This run uses the IHP SG13G2 PDK with a modified .lib file. The gates' delay, capacitance and power values were changed, so the results differ from those of the original IHP SG13G2. The other PDK files (.lef, .gds, wire RC) are unchanged.

### config.mk
export PLATFORM = ihp-sg13g2
export DESIGN_NAME = qam_bit_scheduler
export DESIGN_NICKNAME = d
export VERILOG_FILES = /design/src/rtl/qam_bit_scheduler.sv
export SDC_FILE = /design/constraint.sdc
export NUM_CORES = 1
export LEC_CHECK = 0
export BUFFER_PORTS_ARGS = -buffer_cell sg13g2_buf_2
export CAP_MARGIN = 20
export CELL_PAD_IN_SITES_DETAIL_PLACEMENT = 0
export CELL_PAD_IN_SITES_GLOBAL_PLACEMENT = 1
export CORE_ASPECT_RATIO = 1.75
export CORE_MARGIN = 24
export CORE_UTILIZATION = 39
export CTS_BUF_LIST = sg13g2_buf_16
export DETAILED_ROUTE_END_ITERATION = 7
export GPL_ROUTABILITY_DRIVEN = 0
export HOLD_SLACK_MARGIN = 0.15
export LIB_FILES = /design/modified/sg13g2_stdcell_typ_1p20V_25C.lib
export PLACE_DENSITY = 0.78
export RECOVER_POWER = 50
export SLEW_MARGIN = 20
export SYNTH_ARGS = -nofsm -noshare
export SYNTH_HDL_FRONTEND = slang
export SYNTH_SLANG_ARGS = --single-unit
### constraint.sdc
create_clock -name clk -period 0.9 [get_ports clk]
set_clock_uncertainty 0.1 [all_clocks]
set_input_delay 0.18 -clock clk [delete_from_list [all_inputs] [get_ports clk]]
set_output_delay 0.18 -clock clk [all_outputs]
set_load 0.01 [all_outputs]
### src/rtl/qam_bit_scheduler.sv
// rtl/qam_bit_scheduler.sv - header/payload frame arbiter and MSB-first serialiser for the QAM mapper
// Optional feature macro: QAM_SCHED_PREAMBLE_EN (16-bit preamble ahead of each non-empty frame)
module qam_bit_scheduler #(
  parameter int GAP_CYCLES = 4
`ifdef QAM_SCHED_PREAMBLE_EN
  ,
  parameter logic [15:0] PREAMBLE = 16'hA5A5
`endif
) (
  input  logic       clk,
  input  logic       rst,
  input  logic       hdr_req,
  input  logic [7:0] hdr_len,
  input  logic [7:0] hdr_byte,
  output logic       hdr_rd,
  input  logic       pay_req,
  input  logic [7:0] pay_len,
  input  logic [7:0] pay_byte,
  output logic       pay_rd,
  output logic       grant_hdr,
  output logic       grant_pay,
  output logic       frame_done,
  output logic       DATAIN_EN,
  output logic       DATAIN_BIT
);

  localparam logic [2:0] S_IDLE  = 3'd0;
  localparam logic [2:0] S_LOAD  = 3'd1;
  localparam logic [2:0] S_SHIFT = 3'd2;
  localparam logic [2:0] S_GAP   = 3'd3;
`ifdef QAM_SCHED_PREAMBLE_EN
  localparam logic [2:0] S_PRE   = 3'd4;
`endif

  // Gap counter runs GAP_CYCLES-1 down to 0, one GAP cycle per value.
  localparam logic [3:0] GAP_LAST = 4'(GAP_CYCLES - 1);

  logic [2:0] r_state;
  logic       r_sel_hdr;   // source of the frame in service
  logic       r_last_hdr;  // round-robin memory: last grant went to header
  logic [7:0] r_cnt;       // in LOAD: frame length; afterwards: bytes still to fetch
  logic [7:0] r_sr;        // remaining bits of the current byte, next bit at [7]
  logic [2:0] r_bit;       // index of the bit currently on DATAIN_BIT
  logic [3:0] r_gap;
`ifdef QAM_SCHED_PREAMBLE_EN
  logic [3:0] r_pre;       // index of the preamble bit currently on DATAIN_BIT
`endif

  logic       w_pick_hdr;
  logic [7:0] w_pick_len;
  logic [7:0] w_byte;

  // Header wins when alone or when payload was served last.
  assign w_pick_hdr = hdr_req && (!pay_req || !r_last_hdr);
  assign w_pick_len = w_pick_hdr ? hdr_len : pay_len;
  assign w_byte     = r_sel_hdr ? hdr_byte : pay_byte;

  // Frame sequencing; every output is a flop that describes the cycle after the edge.
  always_ff @(posedge clk) begin
    if (!rst) begin
      r_state    <= S_IDLE;
      r_sel_hdr  <= 1'b0;
      r_last_hdr <= 1'b0;
      r_cnt      <= 8'd0;
      r_sr       <= 8'd0;
      r_bit      <= 3'd0;
      r_gap      <= 4'd0;
`ifdef QAM_SCHED_PREAMBLE_EN
      r_pre      <= 4'd0;
`endif
      hdr_rd     <= 1'b0;
      pay_rd     <= 1'b0;
      grant_hdr  <= 1'b0;
      grant_pay  <= 1'b0;
      frame_done <= 1'b0;
      DATAIN_EN  <= 1'b0;
      DATAIN_BIT <= 1'b0;
    end else begin
      hdr_rd     <= 1'b0;
      pay_rd     <= 1'b0;
      frame_done <= 1'b0;
      case (r_state)
        S_IDLE: begin
          if (hdr_req || pay_req) begin
            r_state    <= S_LOAD;
            r_sel_hdr  <= w_pick_hdr;
            r_last_hdr <= w_pick_hdr;
            grant_hdr  <= w_pick_hdr;
            grant_pay  <= !w_pick_hdr;
            r_cnt      <= w_pick_len;
            // The rd pulse is visible during LOAD; the first byte is captured as it ends.
            if (w_pick_len != 8'd0) begin
              hdr_rd <= w_pick_hdr;
              pay_rd <= !w_pick_hdr;
            end
          end
        end
        S_LOAD: begin
          if (r_cnt == 8'd0) begin
            r_state    <= S_GAP;
            grant_hdr  <= 1'b0;
            grant_pay  <= 1'b0;
            frame_done <= 1'b1;
            r_gap      <= GAP_LAST;
          end else begin
            r_cnt     <= r_cnt - 8'd1;
            DATAIN_EN <= 1'b1;
`ifdef QAM_SCHED_PREAMBLE_EN
            r_state    <= S_PRE;
            r_sr       <= w_byte;
            r_pre      <= 4'd0;
            DATAIN_BIT <= PREAMBLE[15];
`else
            r_state    <= S_SHIFT;
            r_sr       <= {w_byte[6:0], 1'b0};
            r_bit      <= 3'd0;
            DATAIN_BIT <= w_byte[7];
`endif
          end
        end
`ifdef QAM_SCHED_PREAMBLE_EN
        S_PRE: begin
          if (r_pre == 4'd15) begin
            r_state    <= S_SHIFT;
            r_sr       <= {r_sr[6:0], 1'b0};
            r_bit      <= 3'd0;
            DATAIN_BIT <= r_sr[7];
          end else begin
            r_pre      <= r_pre + 4'd1;
            DATAIN_BIT <= PREAMBLE[4'd14 - r_pre];
          end
        end
`endif
        S_SHIFT: begin
          if (r_bit == 3'd7) begin
            if (r_cnt != 8'd0) begin
              // Next byte follows directly, keeping DATAIN_EN unbroken.
              r_cnt      <= r_cnt - 8'd1;
              r_sr       <= {w_byte[6:0], 1'b0};
              r_bit      <= 3'd0;
              DATAIN_BIT <= w_byte[7];
            end else begin
              r_state    <= S_GAP;
              DATAIN_EN  <= 1'b0;
              DATAIN_BIT <= 1'b0;
              grant_hdr  <= 1'b0;
              grant_pay  <= 1'b0;
              frame_done <= 1'b1;
              r_gap      <= GAP_LAST;
            end
          end else begin
            r_sr       <= {r_sr[6:0], 1'b0};
            r_bit      <= r_bit + 3'd1;
            DATAIN_BIT <= r_sr[7];
            // Pulse rd during the last bit so the next byte is sampled as that bit ends.
            if (r_bit == 3'd6 && r_cnt != 8'd0) begin
              hdr_rd <= r_sel_hdr;
              pay_rd <= !r_sel_hdr;
            end
          end
        end
        S_GAP: begin
          if (r_gap == 4'd0) begin
            r_state <= S_IDLE;
          end else begin
            r_gap <= r_gap - 4'd1;
          end
        end
        default: r_state <= S_IDLE;
      endcase
    end
  end

endmodule

### ihp-sg13g2_excerpts/config.mk
# Excerpt of ihp-sg13g2/config.mk
# A value set with ?= is a default, which the design's own settings replace.
export DONT_USE_CELLS += \
sg13g2_lgcp_1 \
sg13g2_sighold \
sg13g2_slgcp_1 \
sg13g2_dfrbp_2
export IO_PLACER_V ?= Metal2
export IO_PLACER_H ?= Metal3
export MIN_ROUTING_LAYER    ?= Metal2
export MAX_ROUTING_LAYER    ?= Metal5
### ihp-sg13g2_excerpts/tech.lef
# Excerpt of ihp-sg13g2/lef/sg13g2_tech.lef
LAYER Metal1
  TYPE ROUTING ;
  DIRECTION HORIZONTAL ;
  PITCH 0.42 ;
  WIDTH 0.16 ;
END Metal1
LAYER Metal2
  TYPE ROUTING ;
  DIRECTION VERTICAL ;
  PITCH 0.48 ;
  WIDTH 0.20 ;
END Metal2
LAYER Metal3
  TYPE ROUTING ;
  DIRECTION HORIZONTAL ;
  PITCH 0.42 ;
  WIDTH 0.20 ;
END Metal3
LAYER Metal4
  TYPE ROUTING ;
  DIRECTION VERTICAL ;
  PITCH 0.48 ;
  WIDTH 0.20 ;
END Metal4
LAYER Metal5
  TYPE ROUTING ;
  DIRECTION HORIZONTAL ;
  PITCH 0.42 ;
  WIDTH 0.20 ;
END Metal5
# Excerpt of ihp-sg13g2/lef/sg13g2_stdcell.lef
SITE CoreSite
  CLASS CORE ;
  SIZE 0.48 BY 3.78 ;
END CoreSite
### ihp-sg13g2_excerpts/setRC.tcl
# Excerpt of ihp-sg13g2/setRC.tcl
# Resistance in kohm and capacitance in pF, per um of wire. Final timing uses extracted values instead.
set_layer_rc -layer Metal2 -resistance 2.53519E-03 -capacitance 1.69121E-04
set_layer_rc -layer Metal3 -resistance 1.54329E-03 -capacitance 1.82832E-04
set_layer_rc -layer Metal4 -resistance 6.31424E-04 -capacitance 1.66454E-04
set_layer_rc -layer Metal5 -resistance 6.84051E-04 -capacitance 8.57431E-05
set_wire_rc -signal -resistance 2.07259E-03 -capacitance 1.73072E-04
set_wire_rc -clock -resistance 2.48603E-03 -capacitance 1.44812E-04
### ihp-sg13g2_excerpts/modified/cells.lib
/* modified .lib: these are not the original PDK's values */
/* Excerpt of the modified library that the flow read. Cells: for some kinds of gate, the type with
   the most total area after synthesis (run 1). It also covers part of the worst setup path after
   synthesis (run 1). Some of that path's arcs have their delay table, with only the index points
   near the path's slews and loads. Of an arc's conditions, only those that set its delay on the
   path are kept. Further tables are examples, with their first few index points only. Other cells,
   attributes and tables are omitted. */
/* /design/modified/sg13g2_stdcell_typ_1p20V_25C.lib (modified) */
library (sg13g2_stdcell_typ_1p20V_25C) {
  delay_model : table_lookup;
  capacitive_load_unit (1,pf);
  leakage_power_unit : "1pW";
  time_unit : "1ns";
  voltage_unit : "1V";
  nom_voltage : 1.2;
  power_lut_template (POWER_7x7ds1) {
    variable_1 : input_transition_time;
    variable_2 : total_output_net_capacitance;
  }
  lu_table_template (TIMING_DELAY_7x7ds1) {
    variable_1 : input_net_transition;
    variable_2 : total_output_net_capacitance;
  }
  power_lut_template (passive_POWER_7x1ds1) {
    variable_1 : input_transition_time;
  }
  cell (sg13g2_a21oi_1) {
    area : 9.072;
    cell_leakage_power : 75.5548;
    pin (Y) {
      direction : "output";
      function : "!((A1*A2)+B1)";
      timing () {
        related_pin : "A1";
        timing_sense : negative_unate;
        timing_type : combinational;
        cell_rise (TIMING_DELAY_7x7ds1) {
          index_1 ("0.0186, 0.0966");
          index_2 ("0.001, 0.0234");
          values ( \
            "0.0328371, 0.125092", \
            "0.0508535, 0.147813" \
          );
        }
      }
      internal_power () {
        related_pin : "B1";
        rise_power (POWER_7x7ds1) {
          index_1 ("0.0186, 0.0966");
          index_2 ("0.001, 0.0234");
          values ( \
            "0.00209454, 0.00251245", \
            "0.00203902, 0.00228001" \
          );
        }
      }
    }
    pin (A1) {
      direction : "input";
      capacitance : 0.00340573;
    }
    pin (A2) {
      direction : "input";
      capacitance : 0.00344592;
    }
    pin (B1) {
      direction : "input";
      capacitance : 0.00325247;
    }
  }
  cell (sg13g2_and2_1) {
    area : 9.072;
    cell_leakage_power : 63.3006;
    pin (X) {
      direction : "output";
      function : "(A*B)";
      timing () {
        related_pin : "A";
        timing_sense : positive_unate;
        timing_type : combinational;
        cell_rise (TIMING_DELAY_7x7ds1) {
          index_1 ("0.0186, 0.0966, 0.174");
          index_2 ("0.001, 0.0234");
          values ( \
            "0.0682864, 0.139134", \
            "0.101442, 0.173292", \
            "0.123199, 0.195901" \
          );
        }
      }
    }
    pin (A) {
      direction : "input";
      capacitance : 0.00223745;
    }
    pin (B) {
      direction : "input";
      capacitance : 0.00223179;
    }
  }
  cell (sg13g2_buf_4) {
    area : 14.5152;
    cell_leakage_power : 269.883;
    pin (X) {
      direction : "output";
      function : "A";
      timing () {
        related_pin : "A";
        timing_sense : positive_unate;
        timing_type : combinational;
        cell_fall (TIMING_DELAY_7x7ds1) {
          index_1 ("0.0186, 0.0966");
          index_2 ("0.001, 0.0936");
          values ( \
            "0.0586979, 0.119047", \
            "0.0938544, 0.155152" \
          );
        }
      }
    }
    pin (A) {
      direction : "input";
      capacitance : 0.0039613;
    }
  }
  cell (sg13g2_dfrbpq_1) {
    area : 48.9888;
    cell_leakage_power : 449.254;
    pin (Q) {
      direction : "output";
      function : "IQ";
      timing () {
        related_pin : "CLK";
        timing_sense : non_unate;
        timing_type : rising_edge;
        cell_rise (TIMING_DELAY_7x7ds1) {
          index_1 ("0.0186, 0.0966");
          index_2 ("0.001, 0.0234");
          values ( \
            "0.103166, 0.146227", \
            "0.127963, 0.171403" \
          );
        }
      }
    }
    pin (CLK) {
      direction : "input";
      capacitance : 0.00282507;
      internal_power () {
        rise_power (passive_POWER_7x1ds1) {
          index_1 ("0.0186, 0.0966, 0.174");
          values ( \
            "0.0153551, 0.0148181, 0.0148548" \
          );
        }
      }
    }
    pin (D) {
      direction : "input";
      capacitance : 0.00144801;
    }
    pin (RESET_B) {
      direction : "input";
      capacitance : 0.00518839;
    }
    ff (IQ,IQN) {
      clear : "RESET_B'";
      clocked_on : "CLK";
      next_state : "D";
    }
  }
  cell (sg13g2_inv_1) {
    area : 5.4432;
    cell_leakage_power : 38.432;
    pin (Y) {
      direction : "output";
      function : "!(A)";
      timing () {
        related_pin : "A";
        timing_sense : negative_unate;
        timing_type : combinational;
        cell_rise (TIMING_DELAY_7x7ds1) {
          index_1 ("0.0186, 0.0966");
          index_2 ("0.001, 0.0234, 0.039");
          values ( \
            "0.0137783, 0.0568809, 0.0858518", \
            "0.0266884, 0.0853439, 0.115469" \
          );
        }
      }
    }
    pin (A) {
      direction : "input";
      capacitance : 0.00341227;
    }
  }
  cell (sg13g2_mux2_1) {
    area : 18.144;
    cell_leakage_power : 125.633;
    pin (X) {
      direction : "output";
      function : "(!S*A0)+(S*A1)";
      timing () {
        related_pin : "S";
        timing_sense : negative_unate;
        timing_type : combinational;
        when : "(A0 * !A1)";
        cell_fall (TIMING_DELAY_7x7ds1) {
          index_1 ("0.0186, 0.0966");
          index_2 ("0.001, 0.0234");
          values ( \
            "0.138607, 0.204684", \
            "0.171992, 0.237997" \
          );
        }
      }
    }
    pin (A0) {
      direction : "input";
      capacitance : 0.0030308;
    }
    pin (A1) {
      direction : "input";
      capacitance : 0.00314422;
    }
    pin (S) {
      direction : "input";
      capacitance : 0.00550484;
    }
  }
  cell (sg13g2_nand2_1) {
    area : 7.2576;
    cell_leakage_power : 38.1854;
    pin (Y) {
      direction : "output";
      function : "!(A*B)";
    }
    pin (A) {
      direction : "input";
      capacitance : 0.00277049;
    }
    pin (B) {
      direction : "input";
      capacitance : 0.002859;
    }
  }
  cell (sg13g2_nand3_1) {
    area : 9.072;
    pin (Y) {
      direction : "output";
      function : "!(A*B*C)";
      timing () {
        related_pin : "B";
        timing_sense : negative_unate;
        timing_type : combinational;
        cell_fall (TIMING_DELAY_7x7ds1) {
          index_1 ("0.0186, 0.0966, 0.174");
          index_2 ("0.001, 0.0234");
          values ( \
            "0.0357209, 0.126391", \
            "0.0531316, 0.149454", \
            "0.0646127, 0.170589" \
          );
        }
      }
    }
    pin (A) {
      direction : "input";
      capacitance : 0.00276458;
    }
    pin (B) {
      direction : "input";
      capacitance : 0.00288911;
    }
    pin (C) {
      direction : "input";
      capacitance : 0.00286;
    }
  }
  cell (sg13g2_nor2_1) {
    area : 7.2576;
    cell_leakage_power : 52.2418;
    pin (Y) {
      direction : "output";
      function : "!(A+B)";
      timing () {
        related_pin : "A";
        timing_sense : negative_unate;
        timing_type : combinational;
        cell_rise (TIMING_DELAY_7x7ds1) {
          index_1 ("0.0186, 0.0966");
          index_2 ("0.001, 0.0234, 0.039");
          values ( \
            "0.0339778, 0.140063, 0.212784", \
            "0.0531446, 0.165272, 0.238238" \
          );
        }
      }
    }
    pin (A) {
      direction : "input";
      capacitance : 0.00273661;
    }
    pin (B) {
      direction : "input";
      capacitance : 0.00262715;
    }
  }
  cell (sg13g2_o21ai_1) {
    area : 9.072;
    cell_leakage_power : 98.7792;
    pin (Y) {
      direction : "output";
      function : "!((A1+A2)*B1)";
      timing () {
        related_pin : "A1";
        timing_sense : negative_unate;
        timing_type : combinational;
        cell_rise (TIMING_DELAY_7x7ds1) {
          index_1 ("0.0186, 0.0966");
          index_2 ("0.001, 0.0234");
          values ( \
            "0.0601573, 0.201264", \
            "0.0858135, 0.230429" \
          );
        }
      }
      internal_power () {
        related_pin : "B1";
        rise_power (POWER_7x7ds1) {
          index_1 ("0.0186, 0.0966, 0.174");
          index_2 ("0.001, 0.0234, 0.039");
          values ( \
            "0.00124282, 0.0016197, 0.00161411", \
            "0.00113027, 0.00144649, 0.00147509", \
            "0.00123908, 0.00134034, 0.0014404" \
          );
        }
      }
    }
    pin (A1) {
      direction : "input";
      capacitance : 0.00286582;
    }
    pin (A2) {
      direction : "input";
      capacitance : 0.00283951;
    }
    pin (B1) {
      direction : "input";
      capacitance : 0.00272819;
    }
  }
  cell (sg13g2_or3_2) {
    area : 14.5152;
    cell_leakage_power : 78.3771;
    pin (X) {
      direction : "output";
      function : "(A+B+C)";
      timing () {
        related_pin : "A";
        timing_sense : positive_unate;
        timing_type : combinational;
        cell_rise (TIMING_DELAY_7x7ds1) {
          index_1 ("0.0186, 0.0966");
          index_2 ("0.001, 0.0468, 0.078");
          values ( \
            "0.0625537, 0.124426, 0.161325", \
            "0.0993258, 0.161792, 0.198584" \
          );
        }
      }
    }
    pin (A) {
      direction : "input";
      capacitance : 0.00201684;
    }
    pin (B) {
      direction : "input";
      capacitance : 0.0019668;
    }
    pin (C) {
      direction : "input";
      capacitance : 0.00186943;
    }
  }
  cell (sg13g2_tiehi) {
    area : 7.2576;
    cell_leakage_power : 26.1297;
    pin (L_HI) {
      direction : "output";
      function : "1";
    }
  }
}
Results with the modified .lib:
Cells and area after synthesis (run 1), for the excerpt's cell types

Instances and area:

| cell type                     | count | area of all instances (µm²) |
|---|---|---|
| dfrbpq_1                      | 32    | 1567.6 |
| o21ai_1                       | 29    | 263.1 |
| a21oi_1                       | 24    | 217.7 |
| mux2_1                        | 10    | 181.4 |
| nand2_1                       | 24    | 174.2 |
| nor2_1                        | 24    | 174.2 |
| and2_1                        | 10    | 90.7 |
| or3_2                         | 6     | 87.1 |
| inv_1                         | 11    | 59.9 |
| buf_4                         | 3     | 43.5 |
| nand3_1                       | 3     | 27.2 |
| tiehi                         | 1     | 7.3 |
| types not in the excerpt (20) | 66    | 725.7 |
| all cells                     | 243   | 3619.7 |

Worst setup path after synthesis (run 1), arc by arc

Ideal clock, no wire load.

Path kind: register -> register
Launch clock arrival: 0.0000 ns

Arcs:

| cell type | arc    | transitions | input transition (ns) | fanout | load (pF) | arc delay (ns) |
|---|---|---|---|---|---|---|
| dfrbpq_1  | CLK->Q | rise->rise  | 0.0000                | 6      | 0.0160    | 0.1260 |
| nand3_1   | B->Y   | rise->fall  | 0.0492                | 1      | 0.0038    | 0.0541 |
| buf_4     | A->X   | fall->fall  | 0.0412                | 10     | 0.0317    | 0.0890 |
| o21ai_1   | A1->Y  | fall->rise  | 0.0370                | 4      | 0.0160    | 0.1612 |
| a21o_1    | A2->X  | rise->rise  | 0.1729                | 5      | 0.0174    | 0.1362 |
| mux2_1    | S->X   | rise->fall  | 0.0593                | 1      | 0.0034    | 0.1632 |
| a21oi_1   | A1->Y  | fall->rise  | 0.0365                | 1      | 0.0014    | 0.0388 |

Data arrival time: 0.7685 ns
Data required time: 0.7200 ns
Slack: -0.0485 ns

Results with the modified .lib:
==> results of run 1 <==
[worst paths after layout]
kind	startpoint	end	slack, ns	depth (start not counted)
hold reg to reg	DATAIN_BIT	DATAIN_BIT	0.16	2
setup / recovery	r_cnt[0]	r_cnt[5]	-0.07	6
setup reg to reg	r_cnt[0]	r_cnt[5]	-0.07	6
hold / removal	DATAIN_BIT	DATAIN_BIT	0.16	2
[state kept, by name, summed over array words and instances (netlist names)]
register and cells:
r_cnt 8, r_sr 7, r_gap 4, r_bit 3, r_state 2, DATAIN_BIT 1
DATAIN_EN 1, frame_done 1, grant_hdr 1, grant_pay 1, hdr_rd 1, pay_rd 1
r_last_hdr 1
[logic make-up (layout without fill, tap and decap cells)]
family / after synthesis / in the layout / share of synthesized area (%)
AND/OR/NAND/NOR: 111 / 111 / 27.87
multiplexers: 10 / 10 / 5.013
other: 1 / 32 / 0.2005
AO/OA/AOI/OAI: 67 / 67 / 18.54
buffers and inverters: 22 / 144 / 5.063
flip-flops: 32 / 32 / 43.31
[area by class of cell]
type	instances	share of cell area [%]
inverter	11	1.083
sequential	32	28.49
multi-input combinational	188	35.81
clock buffer	9	7.384
tie	32	4.201
timing repair buffer	124	23.04
[per-stage QoR]
step                instances  setup WS, ns  hold slack [ns]  TNS (ns)
finish                    396      -0.06634           0.1582   -0.4066
global route              396       -0.1419           0.1792    -1.636
CTS                       386      -0.05616           0.1585   -0.1903
detailed placement        360       -0.1149          0.08384    -1.086
global placement          360       -0.1020          0.08324    -1.155
floorplan                 274      -0.04018          0.06962  -0.06416
[cells in the final DEF, fill, tap and decap left out, types with 11 or more instances in the layout]
| cell | netlist | layout |
|---|---|---|
| nand2_1 | 24 | 20 |
| tiehi | 1 | 32 |
| a21oi_2 | 1 | 11 |
| dlygate4sd3_1 | 0 | 15 |
| nor2_1 | 24 | 21 |
| inv_1 | 11 | 11 |
| buf_1 | 4 | 46 |
| buf_2 | 3 | 52 |
| o21ai_1 | 29 | 29 |
| dfrbpq_1 | 32 | 28 |
| a21oi_1 | 24 | 14 |
[tightest hold or removal path: cells and delay by family, from the launching register on]
family	cells	cell delay (ns)
DFF	1	0.12
AOI/OAI and AO/OA	1	0.08
and+or+nand+nor	1	0.03
[power by group through the flow]
stage	Clock (mW)	Combinational [mW]	Sequential, mW
5_1_grt	1.73	1.89	3.31
2_1_floorplan	0	0.846	3.27
6_report	1.64	1.72	3.29
3_3_place_gp	0	1.33	3.28
3_5_place_dp	0	1.33	3.29
4_1_cts	1.66	1.52	3.28
[routing by layer]
layer	global-route usage, %	share of wire [%]
Metal5	0	0
Metal4	0	4.0
Metal3	7.889	36
Metal2	17.41	60
[synthesized netlist by cell type (all sizes together)]
cell and instances:
dfrbpq 32, o21ai 29, nand2 26, a21oi 25, nor2 24, and2 11
buf 11, inv 11, mux2 10, nor2b 9, nor3 9, a221oi 8
nor4 7, or2 6, or3 6, nand2b 5, a21o 3, nand3 3
a22oi 2, nand3b 2, nand4 2, and3 1, tiehi 1
[timing repair]
item	4_1_cts	5_1_grt
endpoints found under the hold margin	15	0
setup buffers	2	13
setup endpoints to repair	24	30
gates resized for setup	15	35
pin swaps	20	29
hold buffers	15	0
==> summary.txt, run 1 <==
Synth
  – Post-synthesis cell count: 243
  – Post-synth top area share: a little over two fifths
  – Synthesized cell area: 3620 um^2
  – Post-synth top area cell: dfrbpq_1
  – Syn. warnings: 1
  – Syn Area/Cell: 14.90 um^2
  – #FFs+latches synth: 32
  – Sequential-to-total area share from yosys stat: 43.31%
  – Distinct cells, synth: 32
  – Ranking of synthesized cells by area: dfrbpq_1, o21ai_1, a21oi_1

Cells and area
  – Sequential cell area: 1575 um^2
  – Filler cell count in the final layout: 499
  – Ant. Diodes: 0
  – Share of cells above drive strength 1: 28.54%
  – Syn-to-layout area delta: 52.73%
  – Multi-input logic area: roughly 2000 um^2
  – Fin area: 5528 um^2
  – Nets: 434
  – Final core utilization: 61.15%

CTS
  – CTS tree: done
  – H-tree depth: 3
  – Total CTS buffers: 9
  – CTS max path bufs: 2
  – Clk root buf: buf_16
  – Clk sink count: 32
  – Worst-skew pair later-pin latency: around 0.15 ns
  – CTS clk-pin slew, worst paths: 0.02 ns

Power and ir drop
  – Switching part of the total: between 20% and 30%
  – P_sw: 1.504 mW
  – Pwr per Cell Area: 1202 nW/um^2
  – Gate power share: 25.9%
  – Sequential power share: 49.4%
  – Total power: 6.648 mW
  – Leak Pwr: between 100 and 150 nW
  – Maximum VDD drop: 10.06 mV
  – Internal power: 5.144 mW
  – Clock power share: 24.7%

Routing
  – Drt via density: 5.601
  – Routed wl Metal4: about 370 um
  – DRT iter0 DRCs: 130
  – Drt drc: 0
  – Total number of vias: between 2000 and 2500
  – Metal3 WL post-DR: 3.267 mm
  – Detailed Route WL: 9.174 mm
  – Post-DRT Antenna Nets: 0
  – First-pass detailed-route iteration total: 4
  – Drt wl/cell: 23.17 um
  – Metal2 wire length: 5.539 mm

Setup path
  – CP required: 0.86 ns
  – Setup CP Type: register to register
  – Critical path peak fanout: 3
  – Worst path arrival time: 0.92 ns
  – Crit. End Element: register
  – CP bufs+invs: 1
  – Slowest CP cell: nor4_2
  – CP delay by family, top: simple AND/OR/NAND/NOR gates
  – CP peak stage delay: 0.18 ns
  – Crit path cell chain: nor4_2 -> buf_2 -> and2_1 -> nor2_2 -> or2_1 -> o21ai_1
  – Startpoint Class: register

Timing
  – Final setup viols: 18
  – Worst Tran Pin Value: 0.1786 ns
  – Slew margin rel.: 92.88%
  – Min Tclk post-route: 0.9663 ns
  – Fin crit share: 107.4%
  – Top achievable clock speed: ~1.0 GHz
  – Worst setup margin: -0.06634 ns
  – RSZ-0062 raised after global routing: yes
  – Max Slew Vio Count: 0
  – Max-fanout violation count: 0
  – Final hold violations: 0

Min path
  – Worst min-delay path class: register to register

Run status
  – Status: finished with violations
  – Failing checks: negative setup slack

Placed design
  – IO buf count: 42
  – Hpwl dp: between 7 and 8 mm
  – Dpl cell area: roughly 4600 um^2

Floorplanning
  – Number of I/O pins: 43
  – Die ar.: roughly 21000 um^2
  – # Taps: 0
  – DIE WIDTH: 120.8 um
  – Core Area: 9041 um^2
  – Row count: 33
  – Initial Utilization: 40.04%
  – Die Y: 175.4 um

Global route
  – Grt ovf: 0
  – First-pass GRT wire length: 14.01 mm
  – Largest net degree at the start of global routing: 9
  – Initial antenna violation count: 0
  – Total GRT Usage: 6.073%
  – Vias in the first global route: roughly 2100

Run
  – Max-cap viol count: 0
Power figures use the tool's default switching activity.
==> run 2: changes to the inputs <==
--- a/config.mk
+++ b/config.mk
@@ -6,7 +6,6 @@
 export NUM_CORES = 1
 export LEC_CHECK = 0
 export BUFFER_PORTS_ARGS = -buffer_cell sg13g2_buf_2
-export CAP_MARGIN = 20
 export CELL_PAD_IN_SITES_DETAIL_PLACEMENT = 0
 export CELL_PAD_IN_SITES_GLOBAL_PLACEMENT = 1
 export CORE_ASPECT_RATIO = 1.75
@@ -19,6 +18,7 @@
 export LIB_FILES = /design/modified/sg13g2_stdcell_typ_1p20V_25C.lib
 export PLACE_DENSITY = 0.78
 export RECOVER_POWER = 50
+export REMOVE_ABC_BUFFERS = 1
 export SLEW_MARGIN = 20
 export SYNTH_ARGS = -nofsm -noshare
 export SYNTH_HDL_FRONTEND = slang
Results with the modified .lib:
==> summary.txt, run 2 (synthesis gave the netlist of run 1 again) <==
Setup path
  – CP required: 0.87 ns (was 0.86 ns)
  – CP peak stage delay: 0.17 ns (was 0.18 ns)
  – Worst reg2reg startpoint: r_cnt[0] (unchanged)
  – CP dominant cell by count: a21oi_1
  – Worst path arrival time: 0.93 ns (was 0.92 ns)
  – Worst r2r path cells: 7 (was 6)
  – Setup CP Type: register to register (unchanged)
  – Critical path peak fanout: 3 (unchanged)
  – Reg-to-reg slack, setup: -0.05 ns (was -0.07 ns)
  – Crit. End Element: register (unchanged)
  – Worst flop-to-flop path endpoint: r_cnt[7] (was r_cnt[5])
  – Crit. Startpoint: r_cnt[0] (unchanged)
  – Startpoint Class: register (unchanged)
  – CP endpoint: r_cnt[7] (was r_cnt[5])
  – Crit path cell chain: nor4_2 -> buf_2 -> and2_2 -> buf_1 -> a21oi_1 -> o21ai_1 -> a21oi_1 (was nor4_2 -> buf_2 -> and2_1 -> nor2_2 -> or2_1 -> o21ai_1)
  – Slowest CP cell: nor4_2 (unchanged)

Timing
  – RSZ-0062 raised after global routing: yes (unchanged)
  – Fin crit share: 105.9% (was 107.4%)
  – Top achievable clock speed: 1.049 GHz (was 1.035 GHz)
  – Worst Tran Pin Value: 0.1901 ns (was 0.1786 ns)
  – Slew margin rel.: 92.42% (was 92.88%)
  – Final setup viols: 14 (was 18)
  – Max-fanout violation count: 0 (unchanged)
  – Final hold violations: 0 (unchanged)
  – Max Slew Vio Count: 0 (unchanged)
  – Worst setup margin: -0.05355 ns (was -0.06634 ns)
  – Hold WS: 0.1466 ns (was 0.1582 ns)
  – Min Tclk post-route: 0.9535 ns (was 0.9663 ns)

CTS
  – H-tree depth: 3 (unchanged)
  – CTS max path bufs: 2 (unchanged)
  – Total CTS buffers: 9 (unchanged)
  – CTS clk-pin slew, worst paths: 0.02 ns (about the same)
  – Clk sink count: 32 (unchanged)
  – CTS tree: done (unchanged)
  – Worst-skew pair later-pin latency: 0.15 ns (about the same)
  – Clk root buf: buf_16 (unchanged)

Power and ir drop
  – Maximum VDD drop: 19.96 mV (was 10.06 mV)
  – Total power: 6.644 mW (was 6.648 mW)
  – Pwr per Cell Area: 1216 nW/um^2 (was 1202 nW/um^2)
  – Leak Pwr: 140.2 nW (was 140.9 nW)

Routing
  – Post-DRT Antenna Nets: 0 (unchanged)
  – Drt via density: 5.628 (was 5.601)
  – First-pass detailed-route iteration total: 4 (unchanged)
  – Drt wl/cell: 23.39 um (was 23.17 um)
  – Detailed Route WL: 9.170 mm (was 9.174 mm)
  – Drt drc: 0 (unchanged)
  – Total number of vias: 2206 (was 2218)
  – DRT iter0 DRCs: 132 (was 130)

Floorplanning
  – Core Area: 9041 um^2 (unchanged)
  – Number of I/O pins: 43 (unchanged)
  – Die Y: 175.4 um (unchanged)
  – # Taps: 0 (unchanged)
  – Initial Utilization: 40.04% (unchanged)
  – Die ar.: 21200 um^2 (unchanged)
  – DIE WIDTH: 120.8 um (unchanged)
  – Row count: 33 (unchanged)

Global route
  – Total GRT Usage: 6.073% (unchanged)
  – First-pass GRT wire length: 13.73 mm (was 14.01 mm)
  – Initial antenna violation count: 0 (unchanged)
  – Vias in the first global route: 2087 (was 2146)
  – Grt ovf: 0 (unchanged)
  – Largest net degree at the start of global routing: 9 (unchanged)

Cells and area
  – Share of cells above drive strength 1: 28.83% (was 28.54%)
  – Fin area: 5465 um^2 (was 5528 um^2)
  – Largest regs: r_cnt (8), r_sr (7), r_gap (4) (unchanged)
  – Commonest non-fill, non-tap cell in the layout: buf_2 (unchanged)
  – Filler cell count in the final layout: 513 (was 499)
  – Top reg by flops: r_cnt (unchanged)
  – Ant. Diodes: 0 (unchanged)
  – Nets: 430 (was 434)
  – Max reg flops: 8 (unchanged)
  – Commonest cells after routing, fill and taps aside: buf_2, buf_1, tiehi (unchanged)
  – Syn-to-layout area delta: 50.98% (was 52.73%)

Min path
  – Worst min-delay path class: register to register (unchanged)

Run status
  – Failing checks: negative setup slack (unchanged)
  – Status: finished with violations (unchanged)

Placed design
  – IO buf count: 42 (unchanged)
  – Dpl cell area: 4576 um^2 (was 4552 um^2)
  – Hpwl dp: 7.275 mm (was 7.035 mm)

Run
  – Max-cap viol count: 0 (unchanged)
run 2: cell count changes in the layout (fill, tap and decap cells not counted), moves of 2 or more:
cell and delta:
buf_1 -4, buf_2 +3, dfrbpq_1 -2, dfrbpq_2 +2
run 2: area by class of cell:
class | instances | area [um^2] | area share (%)
multi-input combinational | 188 | 1969 | 36.02
sequential | 32 | 1579 | 28.88
timing repair buffer | 120 | 1217 | 22.28
clock buffer | 9 | 408.2 | 7.470
tie | 32 | 232.2 | 4.250
inverter | 11 | 59.88 | 1.096
run 2: routing by layer:
metal	wire [um]	global-route usage, %
Metal5	0	0
Metal2	5551	17.72
Metal3	3154	7.354
Metal4	464	0.3709
run 2: repair_timing:
action	in CTS	in global routing
setup buffers	3	6
setup endpoints to repair	21	29
gates cloned	0	0
hold endpoints to repair	12	0
hold buffers	14	0
pin swaps	14	32
resized for setup	14	35
run 2: worst min-delay path by stage:
stage	from	endpoint	cells past startpoint
after detailed placement	r_gap[3]	r_gap[3]	2
after global routing	r_gap[0]	r_gap[0]	2
final	r_gap[0]	r_gap[0]	2
after global placement	r_gap[3]	r_gap[3]	2
after floorplan	r_gap[3]	r_gap[3]	2
after CTS	r_gap[0]	r_gap[0]	2
run 2: critical path: cells and delay by family (launching register included):
kind / cells / cell delay (ns)
DFF: 1 / 0.12
AOI/OAI and AO/OA: 3 / 0.18
and+or+nand+nor: 2 / 0.28
buffers and inverters: 2 / 0.19
run 2: power breakdown:
part           switching (mW)  total, mW  internal [mW]
clock                   0.514       1.63           1.12
combinational           0.885       1.73          0.844
sequential             0.0982       3.29           3.19
run 2: stage by stage:
| step | worst slack (ns) | utilization [%] | setup TNS (ns) | std cells |
|---|---|---|---|---|
| detailed placement | -0.07759 | 50.61 | -0.4389 | 362 |
| floorplan | -0.1330 | - | -1.693 | 263 |
| finish | -0.05355 | 60.45 | -0.2395 | 392 |
| global placement | -0.07003 | 50.61 | -0.3968 | 362 |
| global route | -0.1047 | 60.45 | -1.360 | 392 |
| CTS | -0.02442 | 58.46 | -0.04637 | 387 |
==> run 3: changes to the inputs <==
--- a/config.mk
+++ b/config.mk
@@ -10,13 +10,13 @@
 export CELL_PAD_IN_SITES_GLOBAL_PLACEMENT = 1
 export CORE_ASPECT_RATIO = 1.75
 export CORE_MARGIN = 24
-export CORE_UTILIZATION = 39
+export CORE_UTILIZATION = 43
 export CTS_BUF_LIST = sg13g2_buf_16
 export DETAILED_ROUTE_END_ITERATION = 7
 export GPL_ROUTABILITY_DRIVEN = 0
 export HOLD_SLACK_MARGIN = 0.15
 export LIB_FILES = /design/modified/sg13g2_stdcell_typ_1p20V_25C.lib
-export PLACE_DENSITY = 0.78
+export PLACE_DENSITY = 0.82
 export RECOVER_POWER = 50
 export REMOVE_ABC_BUFFERS = 1
 export SLEW_MARGIN = 20
==> constraint.sdc (replaced) <==
create_clock -name clk -period 1 [get_ports clk]
set_clock_uncertainty 0.1 [all_clocks]
set_input_delay 0.2 -clock clk [delete_from_list [all_inputs] [get_ports clk]]
set_output_delay 0.2 -clock clk [all_outputs]
set_load 0.01 [all_outputs]
Results with the modified .lib:
==> summary.txt, run 3 (synthesis gave the netlist of run 1 again) <==
Setup path
  – Worst path arrival time: 0.92 ns (was 0.93 ns)
  – Crit. End Element: register (unchanged)
  – CP required: 0.97 ns (was 0.87 ns)
  – Startpoint Class: register (unchanged)
  – CP peak stage delay: 0.18 ns (was 0.17 ns)
  – CP delay by family, top: compound AO/OA/AOI/OAI gates (was simple AND/OR/NAND/NOR gates)
  – Crit path cell chain: nand2b_2 -> o21ai_1 -> a21o_1 -> mux2_1 -> a21oi_1 (was nor4_2 -> buf_2 -> and2_2 -> buf_1 -> a21oi_1 -> o21ai_1 -> a21oi_1)
  – Setup CP Type: register to register (unchanged)
  – CP Depth: 5 (was 7)
  – Worst flop-to-flop path endpoint: r_cnt[0] (was r_cnt[7])
  – CP endpoint: r_cnt[0] (was r_cnt[7])
  – Critical path peak fanout: 6 (was 3)
  – Slowest CP cell: o21ai_1 (was nor4_2)
  – Crit. Startpoint: r_state[0] (was r_cnt[0])
  – CP bufs+invs: 0 (was 2)
  – Worst reg2reg startpoint: r_state[0] (was r_cnt[0])
  – Reg-to-reg slack, setup: 0.05 ns (was -0.05 ns)
  – Worst r2r path cells: 5 (was 7)

CTS
  – Clk sink count: 32 (unchanged)
  – CTS max path bufs: 2 (unchanged)
  – Worst-skew pair later-pin latency: 0.15 ns (about the same)
  – Clk root buf: buf_16 (unchanged)
  – H-tree depth: 3 (unchanged)
  – CTS clk-pin slew, worst paths: 0.02 ns (about the same)
  – Total CTS buffers: 9 (unchanged)
  – CTS tree: done (unchanged)

Placed design
  – IO buf count: 42 (unchanged)
  – DP Cell Count: 342 (was 362)
  – Setup slack after placement: -0.008065 ns (was -0.07759 ns)
  – Dpl cell area: 4393 um^2 (was 4576 um^2)
  – Hpwl dp: 6.818 mm (was 7.275 mm)

Global route
  – Initial antenna violation count: 0 (unchanged)
  – Vias in the first global route: 2073 (was 2087)
  – First-pass GRT wire length: 13.42 mm (was 13.73 mm)
  – Total GRT Usage: 6.263% (was 6.073%)
  – Largest net degree at the start of global routing: 9 (unchanged)
  – Grt ovf: 0 (unchanged)

Floorplanning
  – Row count: 31 (was 33)
  – Initial Utilization: 44.69% (was 40.04%)
  – DIE WIDTH: 117.4 um (was 120.8 um)
  – Die ar.: 19880 um^2 (was 21200 um^2)
  – Die Y: 169.4 um (was 175.4 um)
  – Number of I/O pins: 43 (unchanged)
  – Core Area: 8099 um^2 (was 9041 um^2)
  – # Taps: 0 (unchanged)

Timing
  – Worst setup margin: 0.04735 ns (was -0.05355 ns)
  – RSZ-0062 raised after global routing: yes (unchanged)
  – Setup_tns: 0 ns (was -0.2395 ns)
  – Top achievable clock speed: 1.050 GHz (was 1.049 GHz)
  – Max-fanout violation count: 0 (unchanged)
  – Final hold violations: 0 (unchanged)
  – Max Slew Vio Count: 0 (unchanged)
  – Worst Tran Pin Value: 0.1909 ns (was 0.1901 ns)
  – Hold WS: 0.1497 ns (was 0.1466 ns)
  – Min Tclk post-route: 0.9527 ns (was 0.9535 ns)
  – Slew margin rel.: 92.39% (was 92.42%)
  – Fin crit share: 95.27% (was 105.9%)
  – Final setup viols: 0 (was 14)

Routing
  – Detailed Route WL: 8.464 mm (was 9.170 mm)
  – Metal3 WL post-DR: 3.084 mm (was 3.154 mm)
  – Drt drc: 0 (unchanged)
  – Metal2 wire length: 4.848 mm (was 5.551 mm)
  – DRT iter0 DRCs: 137 (was 132)
  – Drt via density: 5.586 (was 5.628)
  – First-pass detailed-route iteration total: 4 (unchanged)
  – Post-DRT Antenna Nets: 0 (unchanged)
  – Routed wl Metal4: 532 um (was 464 um)
  – Drt wl/cell: 23.06 um (was 23.39 um)
  – Total number of vias: 2050 (was 2206)

Power and ir drop
  – Total power: 5.670 mW (was 6.644 mW)
  – Maximum VDD drop: 10.83 mV (was 19.96 mV)
  – Pwr per Cell Area: 1118 nW/um^2 (was 1216 nW/um^2)
  – Leak Pwr: 119.6 nW (was 140.2 nW)

Cells and area
  – Non-Filler Instances: 367 (was 392)
  – Nets: 405 (was 430)
  – Commonest cells after routing, fill and taps aside: buf_1, buf_2, dfrbpq_1, tiehi, o21ai_1 (was buf_2, buf_1, tiehi)
  – Syn-to-layout area delta: 40.10% (was 50.98%)
  – Fin area: 5071 um^2 (was 5465 um^2)
  – Max reg flops: 8 (unchanged)
  – Ant. Diodes: 0 (unchanged)
  – Share of cells above drive strength 1: 18.26% (was 28.83%)
  – Top reg by flops: r_cnt (unchanged)
  – Commonest non-fill, non-tap cell in the layout: buf_1 (was buf_2)
  – Final core utilization: 62.61% (was 60.45%)
  – Largest regs: r_cnt (8), r_sr (7), r_gap (4) (unchanged)

Run
  – Max-cap viol count: 0 (unchanged)

Run status
  – Status: completed (was finished with violations)

Min path
  – Worst min-delay path class: register to register (unchanged)
-- run 3: how the worst min path moves through the flow --
stage	from	to	slack (ns)	cells after the start
2_1_floorplan	r_gap[3]	r_gap[3]	0.07	2
6_report	r_gap[0]	r_gap[0]	0.15	2
4_1_cts	r_gap[0]	r_gap[0]	0.15	2
5_1_grt	r_gap[3]	r_state[1]	0.17	2
3_3_place_gp	r_gap[3]	r_gap[3]	0.08	2
3_5_place_dp	r_gap[3]	r_gap[3]	0.08	2
-- run 3: routing by layer --
layer	track usage, %	part of all wire [%]	up-vias
Metal1	-	-	1099
Metal4	0.4744	6.3	0
Metal3	7.765	36	67
Metal5	0	0	-
Metal2	18.22	57	884
-- run 3: worst register-to-register path, delay by kind of cell (launching register included) --
family	cells	stage delay, ns
AO/OA/AOI/OAI	3	0.38
multiplexers	1	0.18
flip-flops	1	0.14
AND/OR/NAND/NOR	1	0.08
-- run 3: final cells by class --
| type | instances | area, um^2 |
|---|---|---|
| multi-input cells | 188 | 1885 |
| tie cells | 32 | 232.2 |
| flip-flops and latches | 32 | 1568 |
| fillers | 456 | 3028 |
| inverters | 11 | 59.88 |
| clock buffers | 9 | 408.2 |
| repair buffers | 95 | 918.1 |
-- run 3: where the power goes --
| group | total [mW] | switching [mW] | internal [mW] |
|---|---|---|---|
| sequential | 2.96 | 0.102 | 2.85 |
| clock | 1.49 | 0.482 | 1.00 |
| combinational | 1.23 | 0.657 | 0.570 |
-- run 3: repair_timing --
action                                  in CTS  in global routing
setup buffers                                0                  1
hold buffers                                15                  0
resized for setup                            0                  7
endpoints found under the setup margin       0                 19
endpoints found under the hold margin       16                  0
